The PDK used here is IHP SG13G2 with a modified .lib file: the timing, capacitance and power values were changed, while the .lef, .gds and wire RC files are unchanged. All results below are for the modified .lib, and differ from what the original PDK gives.

[src/rtl/seq_gen_pkg.sv]
// Shared types and defaults for the serial sequence generator and its detector benches.
package seq_gen_pkg;

    typedef enum logic [1:0] {
        IDLE = 2'b00,
        SEND = 2'b01,
        GAP  = 2'b10,
        DONE = 2'b11
    } seq_state_t;

    localparam int         DEF_PAT_W   = 5;
    localparam logic [4:0] DEF_PATTERN = 5'b10101;

endpackage

[src/rtl/seq_gen_shifter.sv]
// Loadable MSB-first shift register with a bit-position counter for one frame.
module seq_gen_shifter #(
    parameter int PAT_W = 5
) (
    input  logic             clk,
    input  logic             reset,
    input  logic             load,
    input  logic             shift,
    input  logic [PAT_W-1:0] load_value,
    output logic             shift_bit,
    output logic             last_bit
);

    localparam int BC_W = $clog2(PAT_W);

    logic [PAT_W-1:0] shreg;
    logic [BC_W-1:0]  bit_cnt;

    // load wins over shift so a frame can be reloaded on its own last bit
    always_ff @(posedge clk) begin
        if (reset) begin
            shreg   <= '0;
            bit_cnt <= '0;
        end else if (load) begin
            shreg   <= load_value;
            bit_cnt <= '0;
        end else if (shift) begin
            shreg   <= {shreg[PAT_W-2:0], 1'b0};
            bit_cnt <= bit_cnt + 1'b1;
        end
    end

    assign shift_bit = shreg[PAT_W-1];
    assign last_bit  = (bit_cnt == BC_W'(PAT_W - 1));

endmodule

[src/rtl/sequence_pattern_generator.sv]
// Serial pattern transmitter: repeats a PAT_W-bit frame MSB-first with optional idle gaps.
// Define SEQ_GEN_PROG_PATTERN_EN to add a pattern_in port sampled with start.
module sequence_pattern_generator
    import seq_gen_pkg::*;
#(
    parameter int               PAT_W   = DEF_PAT_W,
    parameter logic [PAT_W-1:0] PATTERN = DEF_PATTERN,
    parameter int               CNT_W   = 8,
    parameter int               GAP_W   = 4
) (
    input  logic             clk,
    input  logic             reset,
    input  logic             start,
    input  logic [CNT_W-1:0] repeat_count,
    input  logic [GAP_W-1:0] gap_cycles,
`ifdef SEQ_GEN_PROG_PATTERN_EN
    input  logic [PAT_W-1:0] pattern_in,
`endif
    output logic             serial_out,
    output logic             out_valid,
    output logic             busy,
    output logic             frame_done,
    output logic             all_done
);

    seq_state_t       state;
    logic [CNT_W-1:0] frames_left;
    logic [GAP_W-1:0] gap_reg;
    logic [GAP_W-1:0] gap_cnt;
    logic             accept;
    logic             reload_send;
    logic             reload_gap;
    logic             sh_load;
    logic             sh_shift;
    logic             shift_bit;
    logic             last_bit;
    logic [PAT_W-1:0] load_value;

    // all_done is high during the DONE cycle seen externally, so a start there is dropped
    assign accept      = start && (repeat_count != '0) && !all_done;
    assign reload_send = last_bit && (frames_left != CNT_W'(1)) && (gap_reg == '0);
    assign reload_gap  = (gap_cnt == GAP_W'(1));

    always_comb begin
        sh_load  = 1'b0;
        sh_shift = 1'b0;
        case (state)
            IDLE: sh_load = accept;
            SEND: begin
                sh_shift = 1'b1;
                sh_load  = reload_send;
            end
            GAP:  sh_load = reload_gap;
            default: ;
        endcase
    end

`ifdef SEQ_GEN_PROG_PATTERN_EN
    logic [PAT_W-1:0] pat_reg;

    always_ff @(posedge clk) begin
        if (reset)
            pat_reg <= '0;
        else if (state == IDLE && accept)
            pat_reg <= pattern_in;
    end

    assign load_value = (state == IDLE) ? pattern_in : pat_reg;
`else
    assign load_value = PATTERN;
`endif

    seq_gen_shifter #(.PAT_W(PAT_W)) u_shifter (
        .clk        (clk),
        .reset      (reset),
        .load       (sh_load),
        .shift      (sh_shift),
        .load_value (load_value),
        .shift_bit  (shift_bit),
        .last_bit   (last_bit)
    );

    always_ff @(posedge clk) begin
        if (reset) begin
            state       <= IDLE;
            frames_left <= '0;
            gap_reg     <= '0;
            gap_cnt     <= '0;
            serial_out  <= 1'b0;
            out_valid   <= 1'b0;
            busy        <= 1'b0;
            frame_done  <= 1'b0;
            all_done    <= 1'b0;
        end else begin
            serial_out <= 1'b0;
            out_valid  <= 1'b0;
            frame_done <= 1'b0;
            all_done   <= 1'b0;
            case (state)
                IDLE: begin
                    busy <= 1'b0;
                    if (accept) begin
                        frames_left <= repeat_count;
                        gap_reg     <= gap_cycles;
                        state       <= SEND;
                    end
                end
                SEND: begin
                    serial_out <= shift_bit;
                    out_valid  <= 1'b1;
                    busy       <= 1'b1;
                    if (last_bit) begin
                        frame_done  <= 1'b1;
                        frames_left <= frames_left - 1'b1;
                        if (frames_left == CNT_W'(1)) begin
                            state <= DONE;
                        end else if (gap_reg != '0) begin
                            gap_cnt <= gap_reg;
                            state   <= GAP;
                        end
                    end
                end
                GAP: begin
                    busy    <= 1'b1;
                    gap_cnt <= gap_cnt - 1'b1;
                    if (reload_gap)
                        state <= SEND;
                end
                DONE: begin
                    busy     <= 1'b0;
                    all_done <= 1'b1;
                    state    <= IDLE;
                end
                default: state <= IDLE;
            endcase
        end
    end

endmodule

[config.mk]
export PLATFORM = ihp-sg13g2
export DESIGN_NAME = sequence_pattern_generator
export DESIGN_NICKNAME = d
export VERILOG_FILES = /design/src/rtl/seq_gen_pkg.sv /design/src/rtl/seq_gen_shifter.sv /design/src/rtl/sequence_pattern_generator.sv
export SDC_FILE = /design/constraint.sdc
export NUM_CORES = 1
export LEC_CHECK = 0
export ABC_AREA = 1
export CORE_MARGIN = 20
export CORE_UTILIZATION = 56
export CTS_BUF_LIST = sg13g2_buf_8
export DETAILED_ROUTE_END_ITERATION = 7
export DONT_BUFFER_PORTS = 1
export LIB_FILES = /design/modified/sg13g2_stdcell_typ_1p20V_25C.lib
export PLACE_DENSITY = 0.7
export REMOVE_ABC_BUFFERS = 1
export SYNTH_ARGS = -nofsm -noshare
export SYNTH_HDL_FRONTEND = slang
export SYNTH_SLANG_ARGS = --single-unit
[constraint.sdc]
create_clock -name clk -period 1.4 [get_ports clk]
set_input_delay 0 -clock clk [delete_from_list [all_inputs] [get_ports clk]]
set_output_delay 0 -clock clk [all_outputs]
set_load 0.02 [all_outputs]
[ihp-sg13g2_excerpts/config.mk]
# Excerpt of ihp-sg13g2/config.mk
# A value set with ?= is a default, which the design's own settings replace.
export DONT_USE_CELLS += \
sg13g2_lgcp_1 \
sg13g2_sighold \
sg13g2_slgcp_1 \
sg13g2_dfrbp_2
export IO_PLACER_V ?= Metal2
export IO_PLACER_H ?= Metal3
export MIN_ROUTING_LAYER    ?= Metal2
export MAX_ROUTING_LAYER    ?= Metal5
[ihp-sg13g2_excerpts/tech.lef]
# Excerpt of ihp-sg13g2/lef/sg13g2_tech.lef
LAYER Metal2
  TYPE ROUTING ;
  DIRECTION VERTICAL ;
  PITCH 0.48 ;
  WIDTH 0.20 ;
END Metal2
LAYER Metal3
  TYPE ROUTING ;
  DIRECTION HORIZONTAL ;
  PITCH 0.42 ;
  WIDTH 0.20 ;
END Metal3
LAYER Metal4
  TYPE ROUTING ;
  DIRECTION VERTICAL ;
  PITCH 0.48 ;
  WIDTH 0.20 ;
END Metal4
LAYER Metal5
  TYPE ROUTING ;
  DIRECTION HORIZONTAL ;
  PITCH 0.42 ;
  WIDTH 0.20 ;
END Metal5
# Excerpt of ihp-sg13g2/lef/sg13g2_stdcell.lef
SITE CoreSite
  CLASS CORE ;
  SIZE 0.48 BY 3.78 ;
END CoreSite
[ihp-sg13g2_excerpts/setRC.tcl]
# Excerpt of ihp-sg13g2/setRC.tcl
# kohm/um and pF/um, for estimates until the routed wires are extracted.
set_layer_rc -layer Metal2 -resistance 2.53519E-03 -capacitance 1.69121E-04
set_layer_rc -layer Metal3 -resistance 1.54329E-03 -capacitance 1.82832E-04
set_layer_rc -layer Metal4 -resistance 6.31424E-04 -capacitance 1.66454E-04
set_layer_rc -layer Metal5 -resistance 6.84051E-04 -capacitance 8.57431E-05
set_wire_rc -signal -resistance 2.07259E-03 -capacitance 1.73072E-04
set_wire_rc -clock -resistance 2.48603E-03 -capacitance 1.44812E-04
[ihp-sg13g2_excerpts/modified/cells.lib]
/* Modified .lib (not the original IHP SG13G2 values) */
/* Excerpt of the modified library that the flow read. Cells: for some kinds of gate, the type with
   the most instances after synthesis of run 1. Some cells of the worst setup path after synthesis
   of run 1 are included. Delay tables are given for some arcs of that path, cut to the rows and
   columns near its slews and loads. Further tables are examples, with their first few index points
   only. Other cells, attributes and tables are omitted. */
/* /design/modified/sg13g2_stdcell_typ_1p20V_25C.lib (modified) */
library (sg13g2_stdcell_typ_1p20V_25C) {
  delay_model : table_lookup;
  capacitive_load_unit (1,pf);
  leakage_power_unit : "1pW";
  time_unit : "1ns";
  voltage_unit : "1V";
  nom_voltage : 1.2;
  power_lut_template (POWER_7x7ds1) {
    variable_1 : input_transition_time;
    variable_2 : total_output_net_capacitance;
  }
  lu_table_template (TIMING_DELAY_7x7ds1) {
    variable_1 : input_net_transition;
    variable_2 : total_output_net_capacitance;
  }
  power_lut_template (passive_POWER_7x1ds1) {
    variable_1 : input_transition_time;
  }
  cell (sg13g2_a21oi_1) {
    area : 9.072;
    cell_leakage_power : 65.2519;
    pin (Y) {
      direction : "output";
      function : "!((A1*A2)+B1)";
      timing () {
        related_pin : "A1";
        timing_sense : negative_unate;
        timing_type : combinational;
        cell_rise (TIMING_DELAY_7x7ds1) {
          index_1 ("0.0186, 0.0966");
          index_2 ("0.001, 0.0234");
          values ( \
            "0.0684889, 0.260906", \
            "0.106066, 0.308297" \
          );
        }
      }
    }
    pin (A1) {
      direction : "input";
      capacitance : 0.00334545;
    }
    pin (A2) {
      direction : "input";
      capacitance : 0.00338493;
    }
    pin (B1) {
      direction : "input";
      capacitance : 0.0031949;
    }
  }
  cell (sg13g2_and2_1) {
    area : 9.072;
    cell_leakage_power : 92.1987;
    pin (X) {
      direction : "output";
      function : "(A*B)";
    }
    pin (A) {
      direction : "input";
      capacitance : 0.00294937;
    }
    pin (B) {
      direction : "input";
      capacitance : 0.0029419;
    }
  }
  cell (sg13g2_and2_2) {
    area : 10.8864;
    pin (X) {
      direction : "output";
      function : "(A*B)";
      timing () {
        related_pin : "A";
        timing_sense : positive_unate;
        timing_type : combinational;
        cell_rise (TIMING_DELAY_7x7ds1) {
          index_1 ("0.0186, 0.0966, 0.174");
          index_2 ("0.001, 0.0468");
          values ( \
            "0.0820807, 0.159907", \
            "0.118442, 0.19711", \
            "0.144467, 0.225039" \
          );
        }
      }
    }
    pin (A) {
      direction : "input";
      capacitance : 0.00294482;
    }
    pin (B) {
      direction : "input";
      capacitance : 0.00296174;
    }
  }
  cell (sg13g2_buf_2) {
    area : 9.072;
    cell_leakage_power : 132.528;
    pin (X) {
      direction : "output";
      function : "A";
      timing () {
        related_pin : "A";
        timing_sense : positive_unate;
        timing_type : combinational;
        cell_rise (TIMING_DELAY_7x7ds1) {
          index_1 ("0.0186, 0.0966");
          index_2 ("0.001, 0.0468");
          values ( \
            "0.0639179, 0.14387", \
            "0.1066, 0.187784" \
          );
        }
      }
    }
    pin (A) {
      direction : "input";
      capacitance : 0.00267165;
    }
  }
  cell (sg13g2_dfrbpq_1) {
    area : 48.9888;
    cell_leakage_power : 280.784;
    pin (Q) {
      direction : "output";
      function : "IQ";
      timing () {
        related_pin : "CLK";
        timing_sense : non_unate;
        timing_type : rising_edge;
        cell_fall (TIMING_DELAY_7x7ds1) {
          index_1 ("0.0186, 0.0966");
          index_2 ("0.001, 0.0234");
          values ( \
            "0.158914, 0.215392", \
            "0.197651, 0.254259" \
          );
        }
      }
    }
    pin (CLK) {
      direction : "input";
      capacitance : 0.00299125;
      internal_power () {
        rise_power (passive_POWER_7x1ds1) {
          index_1 ("0.0186, 0.0966");
          values ( \
            "0.0217622, 0.0210012" \
          );
        }
      }
    }
    pin (D) {
      direction : "input";
      capacitance : 0.00153319;
    }
    pin (RESET_B) {
      direction : "input";
      capacitance : 0.00549359;
    }
    ff (IQ,IQN) {
      clear : "RESET_B'";
      clocked_on : "CLK";
      next_state : "D";
    }
  }
  cell (sg13g2_inv_1) {
    area : 5.4432;
    cell_leakage_power : 39.692;
    pin (Y) {
      direction : "output";
      function : "!(A)";
    }
    pin (A) {
      direction : "input";
      capacitance : 0.00378503;
    }
  }
  cell (sg13g2_inv_4) {
    area : 10.8864;
    pin (Y) {
      direction : "output";
      function : "!(A)";
      timing () {
        related_pin : "A";
        timing_sense : negative_unate;
        timing_type : combinational;
        cell_rise (TIMING_DELAY_7x7ds1) {
          index_1 ("0.0186, 0.0966");
          index_2 ("0.001, 0.0936, 0.156");
          values ( \
            "0.0272373, 0.137588, 0.20834", \
            "0.0506376, 0.206723, 0.280213" \
          );
        }
      }
    }
    pin (A) {
      direction : "input";
      capacitance : 0.0148119;
    }
  }
  cell (sg13g2_nand2_1) {
    area : 7.2576;
    cell_leakage_power : 36.5605;
    pin (Y) {
      direction : "output";
      function : "!(A*B)";
      internal_power () {
        related_pin : "B";
        rise_power (POWER_7x7ds1) {
          index_1 ("0.0186, 0.0966");
          index_2 ("0.001, 0.0234");
          values ( \
            "0.00214833, 0.00231082", \
            "0.00198032, 0.00216089" \
          );
        }
      }
    }
    pin (A) {
      direction : "input";
      capacitance : 0.00303023;
    }
    pin (B) {
      direction : "input";
      capacitance : 0.00312703;
    }
  }
  cell (sg13g2_nand2_2) {
    area : 10.8864;
    pin (Y) {
      direction : "output";
      function : "!(A*B)";
      timing () {
        related_pin : "A";
        timing_sense : negative_unate;
        timing_type : combinational;
        cell_fall (TIMING_DELAY_7x7ds1) {
          index_1 ("0.0186, 0.0966");
          index_2 ("0.001, 0.0468, 0.078");
          values ( \
            "0.0288694, 0.133626, 0.202784", \
            "0.0506108, 0.17668, 0.246679" \
          );
        }
      }
    }
    pin (A) {
      direction : "input";
      capacitance : 0.0058712;
    }
    pin (B) {
      direction : "input";
      capacitance : 0.00599879;
    }
  }
  cell (sg13g2_nand3_1) {
    area : 9.072;
    pin (Y) {
      direction : "output";
      function : "!(A*B*C)";
      timing () {
        related_pin : "B";
        timing_sense : negative_unate;
        timing_type : combinational;
        cell_fall (TIMING_DELAY_7x7ds1) {
          index_1 ("0.0186, 0.0966, 0.174");
          index_2 ("0.001, 0.0234, 0.039");
          values ( \
            "0.0554474, 0.196189, 0.29291", \
            "0.0824729, 0.231988, 0.329196", \
            "0.100294, 0.264795, 0.363702" \
          );
        }
      }
    }
    pin (A) {
      direction : "input";
      capacitance : 0.00302376;
    }
    pin (B) {
      direction : "input";
      capacitance : 0.00315996;
    }
    pin (C) {
      direction : "input";
      capacitance : 0.00312813;
    }
  }
  cell (sg13g2_nor2_1) {
    area : 7.2576;
    cell_leakage_power : 72.1434;
    pin (Y) {
      direction : "output";
      function : "!(A+B)";
    }
    pin (A) {
      direction : "input";
      capacitance : 0.00331434;
    }
    pin (B) {
      direction : "input";
      capacitance : 0.00318178;
    }
  }
  cell (sg13g2_nor2_2) {
    area : 10.8864;
    pin (Y) {
      direction : "output";
      function : "!(A+B)";
      timing () {
        related_pin : "B";
        timing_sense : negative_unate;
        timing_type : combinational;
        cell_rise (TIMING_DELAY_7x7ds1) {
          index_1 ("0.0186, 0.0966, 0.174");
          index_2 ("0.001, 0.0234, 0.039");
          values ( \
            "0.0512505, 0.163873, 0.239209", \
            "0.0851151, 0.219849, 0.296876", \
            "0.102541, 0.266661, 0.350501" \
          );
        }
      }
    }
    pin (A) {
      direction : "input";
      capacitance : 0.00632562;
    }
    pin (B) {
      direction : "input";
      capacitance : 0.00610871;
    }
  }
  cell (sg13g2_o21ai_1) {
    area : 9.072;
    cell_leakage_power : 49.3896;
    pin (Y) {
      direction : "output";
      function : "!((A1+A2)*B1)";
      timing () {
        related_pin : "A1";
        timing_sense : negative_unate;
        timing_type : combinational;
        cell_rise (TIMING_DELAY_7x7ds1) {
          index_1 ("0.0186, 0.0966, 0.174");
          index_2 ("0.001, 0.0234, 0.039");
          values ( \
            "0.062831, 0.210209, 0.311125", \
            "0.0896274, 0.24067, 0.341852", \
            "0.107051, 0.266739, 0.368291" \
          );
        }
      }
      internal_power () {
        related_pin : "B1";
        rise_power (POWER_7x7ds1) {
          index_1 ("0.0186, 0.0966");
          index_2 ("0.001, 0.0234, 0.039");
          values ( \
            "0.0034005, 0.00443169, 0.00441639", \
            "0.00309255, 0.00395777, 0.00403602" \
          );
        }
      }
    }
    pin (A1) {
      direction : "input";
      capacitance : 0.00367499;
    }
    pin (A2) {
      direction : "input";
      capacitance : 0.00364125;
    }
    pin (B1) {
      direction : "input";
      capacitance : 0.0034985;
    }
  }
  cell (sg13g2_tiehi) {
    area : 7.2576;
    cell_leakage_power : 27.2911;
    pin (L_HI) {
      direction : "output";
      function : "1";
    }
  }
  cell (sg13g2_xnor2_1) {
    area : 14.5152;
    cell_leakage_power : 95.4358;
    pin (Y) {
      direction : "output";
      function : "!(A^B)";
      timing () {
        related_pin : "A";
        timing_sense : non_unate;
        timing_type : combinational;
        cell_rise (TIMING_DELAY_7x7ds1) {
          index_1 ("0.0186, 0.0966, 0.174");
          index_2 ("0.001, 0.0234, 0.039");
          values ( \
            "0.0756106, 0.259117, 0.384122", \
            "0.113894, 0.30383, 0.429342", \
            "0.137676, 0.34245, 0.469046" \
          );
        }
      }
    }
    pin (A) {
      direction : "input";
      capacitance : 0.00624019;
    }
    pin (B) {
      direction : "input";
      capacitance : 0.00564802;
    }
  }
}
Results with the modified .lib:
# Word level (Yosys, flattened, before mapping)
# Index checks and enable logic that the tools add are counted.
[word_totals]
out_inout_bits = 5
reg_bits = 31
in_bits = 15
elab_cells = 69
[classes]
n_reduce_logical = 20
eq_ne = 13
add_sub_neg = 3
mux = 20
bitwise_logic = 1
[op_table]
columns = ["cell", "count"]
rows = [
  ["$mux 8", 2],
  ["$pmux 8 s2", 1],
  ["$mux 4", 3],
  ["$mux 2", 5],
  ["$mux 5", 2],
  ["$ne 2x2->1 const B", 5],
  ["$eq 8x1->1 const B", 1],
  ["$ne 8x1->1 const B", 1],
  ["$pmux 2 s4", 1],
  ["$pmux 4 s2", 1],
  ["$reduce_and 4->1", 2],
  ["$reduce_bool 8->1", 1],
  ["$reduce_or 2->1", 4],
  ["$sub 8x1->8 const B", 1],
  ["$reduce_bool 2->1", 3],
  ["$eq 2x2->1 const B", 2],
  ["$eq 4x1->1 const B", 1],
  ["$logic_and 1x1->1", 4],
  ["$logic_not 4->1", 1],
  ["$reduce_bool 4->1", 1],
  ["$sub 4x1->4 const B", 1],
  ["$add 3x1->3 const B", 1],
  ["$eq 3x3->1 const B", 1],
  ["$mux 1", 3],
  ["9 further kinds", 9],
]

# Logic depth before layout (Yosys ltp)
# Gate-level depths: netlist of run 1.
[logic_depth]
ltp_word = 5
depth_mapped = 10
mapped_depth_nobuf = 10

# By module
# Synthesis of run 1 repeated with hierarchy kept, for this count alone.
[unflattened]
cells_unflattened = 262
area_unflattened_um2 = 3452.8
[by_module_without_submodules]
columns = ["mod", "area_per_inst_um2", "seq_area_each_um2", "cells_per_inst", "n_inst"]
rows = [
  ["sequence_pattern_generator", 2645.4, 1126.7, 210, 1],
  ["seq_gen_shifter", 807.4, 391.9, 52, 1],
]

# Least setup slack after synthesis of run 1
# No wires, ideal clock.
[synth_timing]
kind = "flip-flop to flip-flop"
startpoint = "register u_shifter.bit_cnt[1]"
endpoint = "register gap_cnt[3]"
required_time_ns = 1.270
period_less_slack_ns = 1.162
slack_ns = 0.238
stages_incl_launch_ff = 10
setup_time_ns = 0.130
arrival_time_ns = 1.032
n_path_buf = 0
cell_sequence = "dfrbpq_1 -> inv_4 -> nand3_1 -> inv_2 -> nand2_2 -> nand2_2 -> and2_2 -> nand2_2 -> nor2_2 -> nor2_2"
[synth_via]
elab_chain_len = 3
[synth_lines]
columns = ["element", "line_no", "text"]
rows = [
  ["start: declaration", "seq_gen_shifter.sv:17", "logic [BC_W-1:0] bit_cnt;"],
  ["start signal: assignment", "seq_gen_shifter.sv:29", "bit_cnt <= bit_cnt + 1'b1;"],
  ["$eq 3x3->1", "seq_gen_shifter.sv:34", "assign last_bit = (bit_cnt == BC_W'(PAT_W - 1));"],
  ["$ne 2x2->1 (no line)", "-", ""],
  ["$reduce_and 4->1 (no line)", "-", ""],
  ["end signal: assignment", "sequence_pattern_generator.sv:118", "gap_cnt <= gap_reg;"],
  ["end signal: assignment", "sequence_pattern_generator.sv:125", "gap_cnt <= gap_cnt - 1'b1;"],
  ["end: declaration", "sequence_pattern_generator.sv:29", "logic [GAP_W-1:0] gap_cnt;"],
]
# Every way passes these cells.
# A chain may end at the register's enable or synchronous reset.

# Worst setup path after layout of run 1
[layout_timing]
startpoint = "register u_shifter.bit_cnt[1]"
endpoint = "register gap_cnt[0]"
# The elaborated chain is that of the path after synthesis.

# The excerpt's cells in the synthesized netlist of run 1
[synth_cell_usage]
columns = ["cell_type", "count", "total_area_um2"]
rows = [
  ["nand2_1", 55, 399.2],
  ["dfrbpq_1", 31, 1518.7],
  ["nand3_1", 30, 272.2],
  ["inv_1", 30, 163.3],
  ["nor2_1", 20, 145.2],
  ["o21ai_1", 19, 172.4],
  ["and2_1", 14, 127.0],
  ["a21oi_1", 7, 63.5],
  ["nor2_2", 5, 54.4],
  ["xnor2_1", 4, 58.1],
  ["nand2_2", 4, 43.5],
  ["buf_2", 3, 27.2],
  ["inv_4", 2, 21.8],
  ["and2_2", 1, 10.9],
  ["tiehi", 1, 7.3],
  ["other types (10)", 28, 284.9],
  ["all cells", 254, 3369.3],
]

# Worst setup path after synthesis of run 1, arc by arc
# No wires, ideal clock.
[synth_launch]
kind = "flip-flop to flip-flop"
launch_clk_at_ns = 0.0000
[synth_path_arcs]
columns = ["cell_type", "pins", "edges", "input_slew_ns", "load_pF", "arc_delay_ns", "out_arrival_ns"]
rows = [
  ["dfrbpq_1", "CLK->Q", "rise->fall", 0.0000, 0.0146, 0.1838, 0.1838],
  ["inv_4", "A->Y", "fall->rise", 0.0549, 0.0128, 0.0550, 0.2388],
  ["nand3_1", "B->Y", "rise->fall", 0.0443, 0.0137, 0.1457, 0.3845],
  ["inv_2", "A->Y", "fall->rise", 0.1418, 0.0092, 0.0938, 0.4783],
  ["nand2_2", "A->Y", "rise->fall", 0.0767, 0.0325, 0.1281, 0.6064],
  ["nand2_2", "A->Y", "fall->rise", 0.1164, 0.0030, 0.0472, 0.6536],
  ["and2_2", "A->X", "rise->rise", 0.0367, 0.0154, 0.1150, 0.7686],
  ["nand2_2", "A->Y", "rise->fall", 0.0499, 0.0179, 0.0794, 0.8480],
  ["nor2_2", "B->Y", "fall->rise", 0.0745, 0.0063, 0.1058, 0.9538],
  ["nor2_2", "A->Y", "rise->fall", 0.0886, 0.0015, 0.0781, 1.0318],
]
[synth_capture]
arrival_time_ns = 1.0318
required_time_ns = 1.2695
slack_ns = 0.2377

Results with the modified .lib:
==> qor.txt, run 1 <==
Worst Hold Class = input port to register
DRC viols = 0
Synth top cells by count = nand2_1, dfrbpq_1, inv_1, nand3_1, nor2_1
Final min period = 1.28 ns
Clk root buf = buf_8
Worst-path clk slew = 0.03 ns
Unrepaired setup endpoints after global routing = false
Post-synth cell types = 25
Max-cap violations = 0
Worst slew margin = 90.5%
Reg with most FFs = frames_left
Tot Pwr = 5.11 mW
Synth top area share = 45.1%
Grt total ovfl = 0
Area grow syn2layout = 18.5%
# IOs = 20
Worst Path Required = 1.47 ns
I/O Buffers = 0
Status = completed
Post-route ant nets = 0
Cell taking the most area after synthesis = dfrbpq_1
Max-fanout violation count = 0
Clock Latency Late Sink = 0.19 ns
Final core occ = 72.0%
Count of final setup violators = 0
WP data arrival = 1.34 ns
Wire per inst = 18.4 µm
FP Rows = 19
Power per Cell Area = 1280 nW/µm²
Total CTS buffers = 9
Starting Density = 60.7%
Syn avg cell area = 13.3 µm²
Die Y = 118 µm
Initial antenna violation count = 0
Die area = 13,800 µm²
CTS max path bufs = 2
Worst hold slack = 0.0700 ns
Sw Ratio = 20.2%
Gr usage total = 5.90%
H-tree levels = 3
Syn Inst Count = 254
Share of layout cells above drive strength 1 = 10.9%
Period utilization = 91.2%
ANT cells = 0
Power share of the combinational group = 24.2%
Core ar. = 5550 µm²
Fmax = 783 MHz
CP Capture Type = register
Worst-case vdd ir drop = 8.72 mV
Power Internal = 4.08 mW
Top post-synthesis cells by area = dfrbpq_1, nand2_1, nand3_1
Largest register FFs = 8
Routed vias = 1,624
Setup CP Type = register to register
Vias in the first global route = 1,682
Largest net degree at the start of global routing = 9
Routed WL = 5.72 mm
Yosys warns = 1
CTS Sinks = 31
Startpoint types = register
Post-detail-place hpwl = 4.43 mm
Die W = 118 µm
Iteration-0 DRC count of the detailed router = 54
Measured slew at the worst slew-check pin = 0.238 ns
#FFs+latches synth = 31
Well tap count = 0
Setup TNS = 0 ns
CTS tree = done
Clock Power Share = 15.0%
Biggest regs = frames_left (8), u_shifter.shreg (5)
Placer Congestion = 0.479
Nets = 327
Critical Path Fanout Max = 5
Clock Skew = 0.00301 ns
Count leader, synth = nand2_1
Final number of max-transition violations = 0
Global-route wire length before repair = 9.16 mm
# fillers = 272
Dominant synthesized flop cell = dfrbpq_1
Final hold violation count = 0
Mapped cell area = 3370 µm²
Seq/Total Area, Yosys = 45.1%
Psw = 1.03 mW
First drt pass iteration count = 4
Leakage = 61.8 nW
Drt via density = 5.22
Sequential share of power = 60.8%
what timing repair did:
item,in CTS,in global routing
endpoints found under the setup margin,0,18
setup buffers,0,4
resized for setup,0,1
hold buffers,5,0
endpoints found under the hold margin,7,0
critical path: stages, from the launching register on:
cell and delay, ns:
dfrbpq_1 0.20, inv_4 0.06, nand3_1 0.19, inv_2 0.12, nand2_2 0.10, nand2_2 0.04, and2_2 0.13, nand2_2 0.10
nand2_1 0.05, nand3_1 0.08, inv_1 0.07
through the flow:
step | setup WS [ns] | cells | area [µm²]
2_1_floorplan | -0.105 | 277 | 3510
4_1_cts | 0.0160 | 307 | 3940
3_3_place_gp | 0.0248 | 292 | 3640
5_1_grt | 0.00805 | 311 | 3990
3_5_place_dp | 0.0460 | 292 | 3640
6_report | 0.123 | 311 | 3990
layout by cell type, fill, tap and decap left out, types with 2 or more instances in the layout:
cell type	instances
dlygate4sd3_1	5
nand3_1	30
nor2_2	5
and2_2	2
nor2_1	20
nand2b_1	8
and2_1	13
dfrbpq_1	31
buf_8	10
inv_2	5
inv_1	31
nand2_2	4
tiehi	31
o21ai_1	19
buf_1	13
nand2_1	55
xnor2_1	4
buf_4	4
a21oi_1	7
nand3b_1	2
nand4_1	4
inv_4	2
nor2b_1	3
power groups by stage:
stage,clock (mW),combinational [mW],sequential [mW]
final,0.768,1.23,3.10
after global placement,0,1.18,3.12
after global routing,0.807,1.37,3.12
after CTS,0.780,1.20,3.10
after detailed placement,0,1.18,3.13
after floorplan,0,0.920,3.10
worst paths after layout:
path	startpoint	end	slack, ns	depth (start not counted)
max reg2reg	u_shifter.bit_cnt[1]	gap_cnt[0]	0.12	10
min	repeat_count[1]	frames_left[1]	0.07	4
min reg2reg	u_shifter.shreg[4]	serial_out	0.32	2
max	u_shifter.bit_cnt[1]	gap_cnt[0]	0.12	10
layout make-up:
type                            instances  area (µm²)  share of cell area (%)
Sequential cell                        31        1520                    38.0
Inverter                               37         221                    5.54
Tie cell                               31         225                    5.63
Multi-Input combinational cell        178        1540                    38.7
Clock buffer                            9         212                    5.32
Clock inverter                          1        5.44                   0.136
Timing Repair Buffer                   24         267                    6.68
per-layer routing:
layer	vias up	GRT usage (%)	share of wire, %	routed length (µm)
Metal5	-	0	0	0
Metal4	0	0	1.3	72
Metal3	15	10.5	49	2810
Metal2	703	13.5	50	2840
Metal1	906	-	-	-
cells by family (layout without fill, tap and decap cells):
group                  Yosys count  after routing  synth area share [%]
AND/OR/NAND/NOR                148            148                  37.0
other                            1             31                 0.215
flip-flops                      31             31                  45.1
AO/OA/AOI/OAI                   26             26                  7.00
XOR/XNOR                         4              4                  1.72
buffers and inverters           44             71                  8.94
No activity file was read; power rests on OpenSTA's default activity.
==> run 2, diff against run 1 <==
--- a/config.mk
+++ b/config.mk
@@ -7,12 +7,12 @@
 export LEC_CHECK = 0
 export ABC_AREA = 1
 export CORE_MARGIN = 20
-export CORE_UTILIZATION = 56
+export CORE_UTILIZATION = 30
 export CTS_BUF_LIST = sg13g2_buf_8
 export DETAILED_ROUTE_END_ITERATION = 7
 export DONT_BUFFER_PORTS = 1
 export LIB_FILES = /design/modified/sg13g2_stdcell_typ_1p20V_25C.lib
-export PLACE_DENSITY = 0.7
+export PLACE_DENSITY = 0.4
 export REMOVE_ABC_BUFFERS = 1
 export SYNTH_ARGS = -nofsm -noshare
 export SYNTH_HDL_FRONTEND = slang
Results with the modified .lib:
==> qor.txt, run 2 (synthesis results as in run 1) <==
Tot Pwr = 5.09 mW (-0.27%)
Biggest regs = frames_left (8), u_shifter.shreg (5)
Measured slew at the worst slew-check pin = 0.240 ns (+0.00109 ns)
R2r worst-path depth = 9 (-1)
CTS tree = done
CP Capture Type = register
Sequential share of power = 60.9% (about the same)
Clock Skew = 0.00181 ns (-0.00120 ns)
Most frequent cells in the layout = nand2_1, inv_1, dfrbpq_1, tiehi, nand3_1
Power per Cell Area = 1280 nW/µm² (about the same)
Psw = 1.04 mW (+1.1%)
Area grow syn2layout = 18.3%
Global-route wire length before repair = 9.90 mm (+8.1%)
Unrepaired setup endpoints after global routing = false
Final min period = 1.26 ns (-0.0201 ns)
CTS max path bufs = 2 (unchanged)
Count of final setup violators = 0 (unchanged)
Period utilization = 89.8% (-1.4 points)
Die area = 21,300 µm² (+54%)
DRC viols = 0 (unchanged)
Gr usage total = 4.25% (-1.7 points)
Final hold violation count = 0 (unchanged)
Fmax = 796 MHz (+1.6%)
Clock Power Share = 15.5% (+0.5 points)
WP data arrival = 1.33 ns (about the same)
Wire per inst = 19.8 µm (+7.8%)
Placed Instances = 297 (+1.7%)
Largest register FFs = 8 (unchanged)
Final number of max-transition violations = 0 (unchanged)
Total CTS buffers = 9 (unchanged)
Commonest non-fill, non-tap cell in the layout = nand2_1
Area post-placement = 3660 µm² (+0.55%)
# IOs = 20 (unchanged)
Design Area, Final = 3980 µm² (-0.23%)
FF-to-FF Start = state[1]
WHS Endpoint = frames_left[2]
Sw Ratio = 20.4% (+0.27 points)
Max-cap violations = 0 (unchanged)
Share of layout cells above drive strength 1 = 9.87% (-1.1 points)
Worst slew margin = 90.4% (about the same)
Startpoint types = register
Status = completed
Fin cells = 314 (+0.96%)
Post-detail-place hpwl = 4.77 mm (+7.6%)
First drt pass iteration count = 4 (unchanged)
Hold Crit Start = repeat_count[2]
Leakage = 209 nW (+240%)
Max-fanout violation count = 0 (unchanged)
Worst-path clk slew = 0.03 ns (about the same)
I/O Buffers = 0 (unchanged)
Core ar. = 10,800 µm² (+94%)
FP Rows = 27 (+8)
Power share of the combinational group = 23.6% (-0.6 points)
Iteration-0 DRC count of the detailed router = 65 (+20%)
Starting Density = 31.3% (-29 points)
Vias in the first global route = 1,698 (+0.95%)
Routed vias = 1,604 (-1.2%)
ANT cells = 0 (unchanged)
Power Internal = 4.05 mW (-0.61%)
Worst-case vdd ir drop = 11.1 mV (+28%)
Drt via density = 5.11 (-2.2%)
Critical Path Fanout Max = 8 (+3)
Worst Path Required = 1.48 ns (about the same)
R2r setup slk = 0.14 ns (+0.02 ns)
Worst hold slack = 0.0494 ns (-0.0207 ns)
Nets = 330 (+0.92%)
H-tree levels = 3 (unchanged)
Clock Latency Late Sink = 0.20 ns (about the same)
Placer Congestion = 0.493 (+2.8%)
Reg with most FFs = frames_left
Setup CP Type = register to register
Well tap count = 0 (unchanged)
Die Y = 146 µm (+24%)
Clk root buf = buf_8
Post-route ant nets = 0 (unchanged)
Grt total ovfl = 0 (unchanged)
Hold Path Depth = 4 (unchanged)
Initial antenna violation count = 0 (unchanged)
Die W = 146 µm (+24%)
CTS Sinks = 31 (unchanged)
Worst flop-to-flop path endpoint = gap_cnt[2]
Routed WL = 6.23 mm (+8.9%)
Largest net degree at the start of global routing = 9 (unchanged)
Worst Hold Class = input port to register
==> run 2: worst max-delay path by stage <==
stage / start / end / slack (ns) / cells after the start
finish: state[1] / gap_cnt[2] / 0.14 / 9
floorplan: state[1] / gap_cnt[3] / -0.11 / 8
detailed placement: all_done / gap_reg[2] / 0.08 / 6
global route: u_shifter.bit_cnt[1] / gap_cnt[3] / 0.01 / 10
global placement: state[1] / state[1] / 0.08 / 7
CTS: state[1] / state[1] / 0.05 / 7
==> run 2: final cells by class <==
type / count / area [µm²]
fillers: 740 / 6790
multi-input cells: 178 / 1540
flip-flops and latches: 31 / 1520
repair buffers: 27 / 258
tie cells: 31 / 225
inverters: 37 / 221
clock buffers: 9 / 212
clock inverters: 1 / 5.44
==> run 2: metal layers <==
layer / part of all wire, % / routed length [µm] / vias to the layer above / global-route usage [%]
Metal4: 0.75 / 47 / 0 / 0
Metal2: 51 / 3170 / 682 / 9.63
Metal3: 48 / 3010 / 10 / 7.59
Metal5: 0 / 0 / - / 0
Metal1: - / - / 912 / -
==> run 2: worst max-delay path: stages, from the launching register on <==
cell and delay, ns:
dfrbpq_1 0.21, inv_2 0.06, nor2_1 0.16, buf_1 0.22, buf_1 0.16, o21ai_1 0.06, o21ai_1 0.04, nand3_1 0.10
nand2_1 0.05, and2_1 0.08
==> run 2: power by group through the flow <==
stage | clock (mW) | combinational, mW | sequential, mW
final | 0.787 | 1.20 | 3.10
after global routing | 0.845 | 1.36 | 3.12
after CTS | 0.818 | 1.19 | 3.11
after detailed placement | 0 | 1.18 | 3.13
after global placement | 0 | 1.19 | 3.13
after floorplan | 0 | 0.920 | 3.10
==> run 2: through the flow <==
step / TNS (ns) / utilization, % / setup slack, ns
after floorplan: -0.377 / - / -0.105
after global placement: 0 / 34.0 / 0.0835
after detailed placement: 0 / 34.0 / 0.0840
after CTS: 0 / 36.8 / 0.0526
after global routing: 0 / 37.0 / 0.0128
final: 0 / 37.0 / 0.143
==> run 2: repair_timing <==
item | in CTS | in global routing
setup endpoints to repair | 0 | 10
setup buffers | 0 | 2
hold buffers | 5 | 0
gates resized for setup | 0 | 1
hold endpoints to repair | 9 | 0
==> run 3, diff against run 2 <==
--- a/config.mk
+++ b/config.mk
@@ -8,7 +8,7 @@
 export ABC_AREA = 1
 export CORE_MARGIN = 20
 export CORE_UTILIZATION = 30
-export CTS_BUF_LIST = sg13g2_buf_8
+export CTS_BUF_LIST = sg13g2_buf_4 sg13g2_buf_8 sg13g2_buf_16
 export DETAILED_ROUTE_END_ITERATION = 7
 export DONT_BUFFER_PORTS = 1
 export LIB_FILES = /design/modified/sg13g2_stdcell_typ_1p20V_25C.lib
Results with the modified .lib:
==> qor.txt, run 3 (synthesis results as in run 1) <==
CTS max path bufs = 2 (unchanged)
Largest register FFs = 8 (unchanged)
Critical Path Fanout Max = 5 (-3)
Global-route wire length before repair = 10.2 mm (+2.7%)
Area grow syn2layout = 18.3% (about the same)
Worst flop-to-flop path endpoint = gap_cnt[3]
Max-fanout violation count = 0 (unchanged)
Tot Pwr = 4.81 mW (-5.6%)
Core ar. = 10,800 µm² (unchanged)
Biggest regs = frames_left (8), u_shifter.shreg (5)
Worst Path Required = 1.54 ns (+0.06 ns)
Final number of max-transition violations = 0 (unchanged)
Worst hold slack = 0.0220 ns (-0.0273 ns)
Status = completed
Commonest non-fill, non-tap cell in the layout = nand2_1
Share of layout cells above drive strength 1 = 10.0% (+0.16 points)
# IOs = 20 (unchanged)
Period utilization = 89.7% (-0.11 points)
Drt via density = 5.08 (-0.59%)
Fmax = 797 MHz (+0.13%)
Setup TNS = 0 ns (unchanged)
Worst-case vdd ir drop = 10.5 mV (-6.1%)
Power Internal = 3.79 mW (-6.3%)
Vias in the first global route = 1,747 (+2.9%)
Total CTS buffers = 9 (unchanged)
Sequential share of power = 64.4% (+3.5 points)
CTS tree = done
Psw = 1.01 mW (-2.6%)
Most frequent cells in the layout = nand2_1, inv_1, dfrbpq_1, tiehi, nand3_1
Unrepaired setup endpoints after global routing = false
R2r setup slk = 0.14 ns (about the same)
Setup ws final = 0.145 ns (+0.00159 ns)
Clock Power Share = 10.3% (-5.2 points)
ANT cells = 0 (unchanged)
Worst Setup SP = u_shifter.bit_cnt[1]
Wire per inst = 20.0 µm (+0.74%)
CP Capture Type = register
Nets = 335 (+1.5%)
H-tree levels = 3 (unchanged)
Placer Congestion = 0.493 (unchanged)
# fillers = 751 (+1.5%)
Post-Place Setup Slack = 0.0840 ns (unchanged)
WP data arrival = 1.39 ns (+0.06 ns)
Worst-path clk slew = 0.05 ns (+0.02 ns)
R2r worst-path depth = 10 (+1)
Startpoint types = register
Reg with most FFs = frames_left
Measured slew at the worst slew-check pin = 0.242 ns (+0.00228 ns)
CTS Sinks = 31 (unchanged)
First drt pass iteration count = 4 (unchanged)
Clk root buf = buf_4
Gr usage total = 4.39% (+0.14 points)
I/O Buffers = 0 (unchanged)
Iteration-0 DRC count of the detailed router = 77 (+18%)
Final hold violation count = 0 (unchanged)
Die W = 146 µm (unchanged)
Setup CP Type = register to register
Die area = 21,300 µm² (unchanged)
Starting Density = 31.3% (unchanged)
Final min period = 1.26 ns (-0.00159 ns)
DRC viols = 0 (unchanged)
Well tap count = 0 (unchanged)
Clock Skew = 0.00482 ns (+0.00301 ns)
FF-to-FF Start = u_shifter.bit_cnt[1]
Worst slew margin = 90.4% (-0.091 points)
Count of final setup violators = 0 (unchanged)
Leakage = 207 nW (-0.92%)
Grt total ovfl = 0 (unchanged)
Post-route ant nets = 0 (unchanged)
Sw Ratio = 21.1% (+0.65 points)
FP Rows = 27 (unchanged)
Clock Latency Late Sink = 0.27 ns (+0.07 ns)
Power share of the combinational group = 25.4% (+1.8 points)
Max-cap violations = 0 (unchanged)
Largest net degree at the start of global routing = 9 (unchanged)
Routed WL = 6.38 mm (+2.3%)
Post-detail-place hpwl = 4.77 mm (unchanged)
Routed vias = 1,620 (+1.0%)
Worst Hold Class = input port to register
Power per Cell Area = 1210 nW/µm² (-5.6%)
Initial antenna violation count = 0 (unchanged)
Die Y = 146 µm (unchanged)
Crit path to = gap_cnt[3]
## run 3: cell types whose count changed in the layout (fill, tap and decap cells not counted), sizes merged
cell,previous run,this run
dlygate4sd3,5,10
## run 3: worst max-delay path, stage by stage, from the launching register on
cell	delay [ns]
dfrbpq_1	0.21
inv_4	0.06
nand3_1	0.17
inv_2	0.12
nand2_2	0.09
nand2_2	0.04
and2_2	0.13
nand2_2	0.10
nand2_1	0.06
nand2_1	0.07
nor2_2	0.08
## run 3: power by group through the flow
| stage | clock (mW) | combinational, mW | sequential, mW |
|---|---|---|---|
| floorplan | 0 | 0.920 | 3.10 |
| global placement | 0 | 1.19 | 3.13 |
| detailed placement | 0 | 1.18 | 3.13 |
| CTS | 0.516 | 1.21 | 3.10 |
| global route | 0.551 | 1.38 | 3.11 |
| finish | 0.495 | 1.22 | 3.09 |
## run 3: layer usage
layer   part of all wire (%)  wire (µm)  global-route usage, %  up-vias
Metal1                     -          -                      -      920
Metal2                    52       3280                   10.1      690
Metal3                    48       3070                   7.73       10
Metal4                  0.35         22                      0        0
Metal5                     0          0                      0        -
## run 3: final cells by class
class,count,area [µm²],area share (%)
Multi-Input combinational cell,178,1540,38.7
Sequential cell,31,1520,38.1
Timing Repair Buffer,32,341,8.56
Tie cell,31,225,5.64
Inverter,37,221,5.55
Clock buffer,9,131,3.28
Clock inverter,1,5.44,0.137
## run 3: what timing repair did
action,4_1_cts,5_1_grt
setup buffers,0,2
endpoints found under the hold margin,15,0
setup endpoints to repair,0,11
gates resized for setup,0,2
hold buffers,10,0
## run 3: stage by stage
step	instance area (µm²)	cells	util, %
6_report	3990	319	37.0
5_1_grt	3990	319	37.0
4_1_cts	3960	317	36.8
3_5_place_dp	3660	297	34.0
3_3_place_gp	3660	297	34.0
2_1_floorplan	3510	277	-
## run 3: worst min path at each step
stage	start	end	slack (ns)	cells past startpoint
finish	repeat_count[4]	frames_left[4]	0.02	4
CTS	repeat_count[6]	frames_left[6]	0.01	5
detailed placement	reset	state[1]	0.09	1
global placement	reset	state[1]	0.09	1
global route	repeat_count[4]	frames_left[4]	0.03	4
floorplan	reset	state[1]	0.08	1
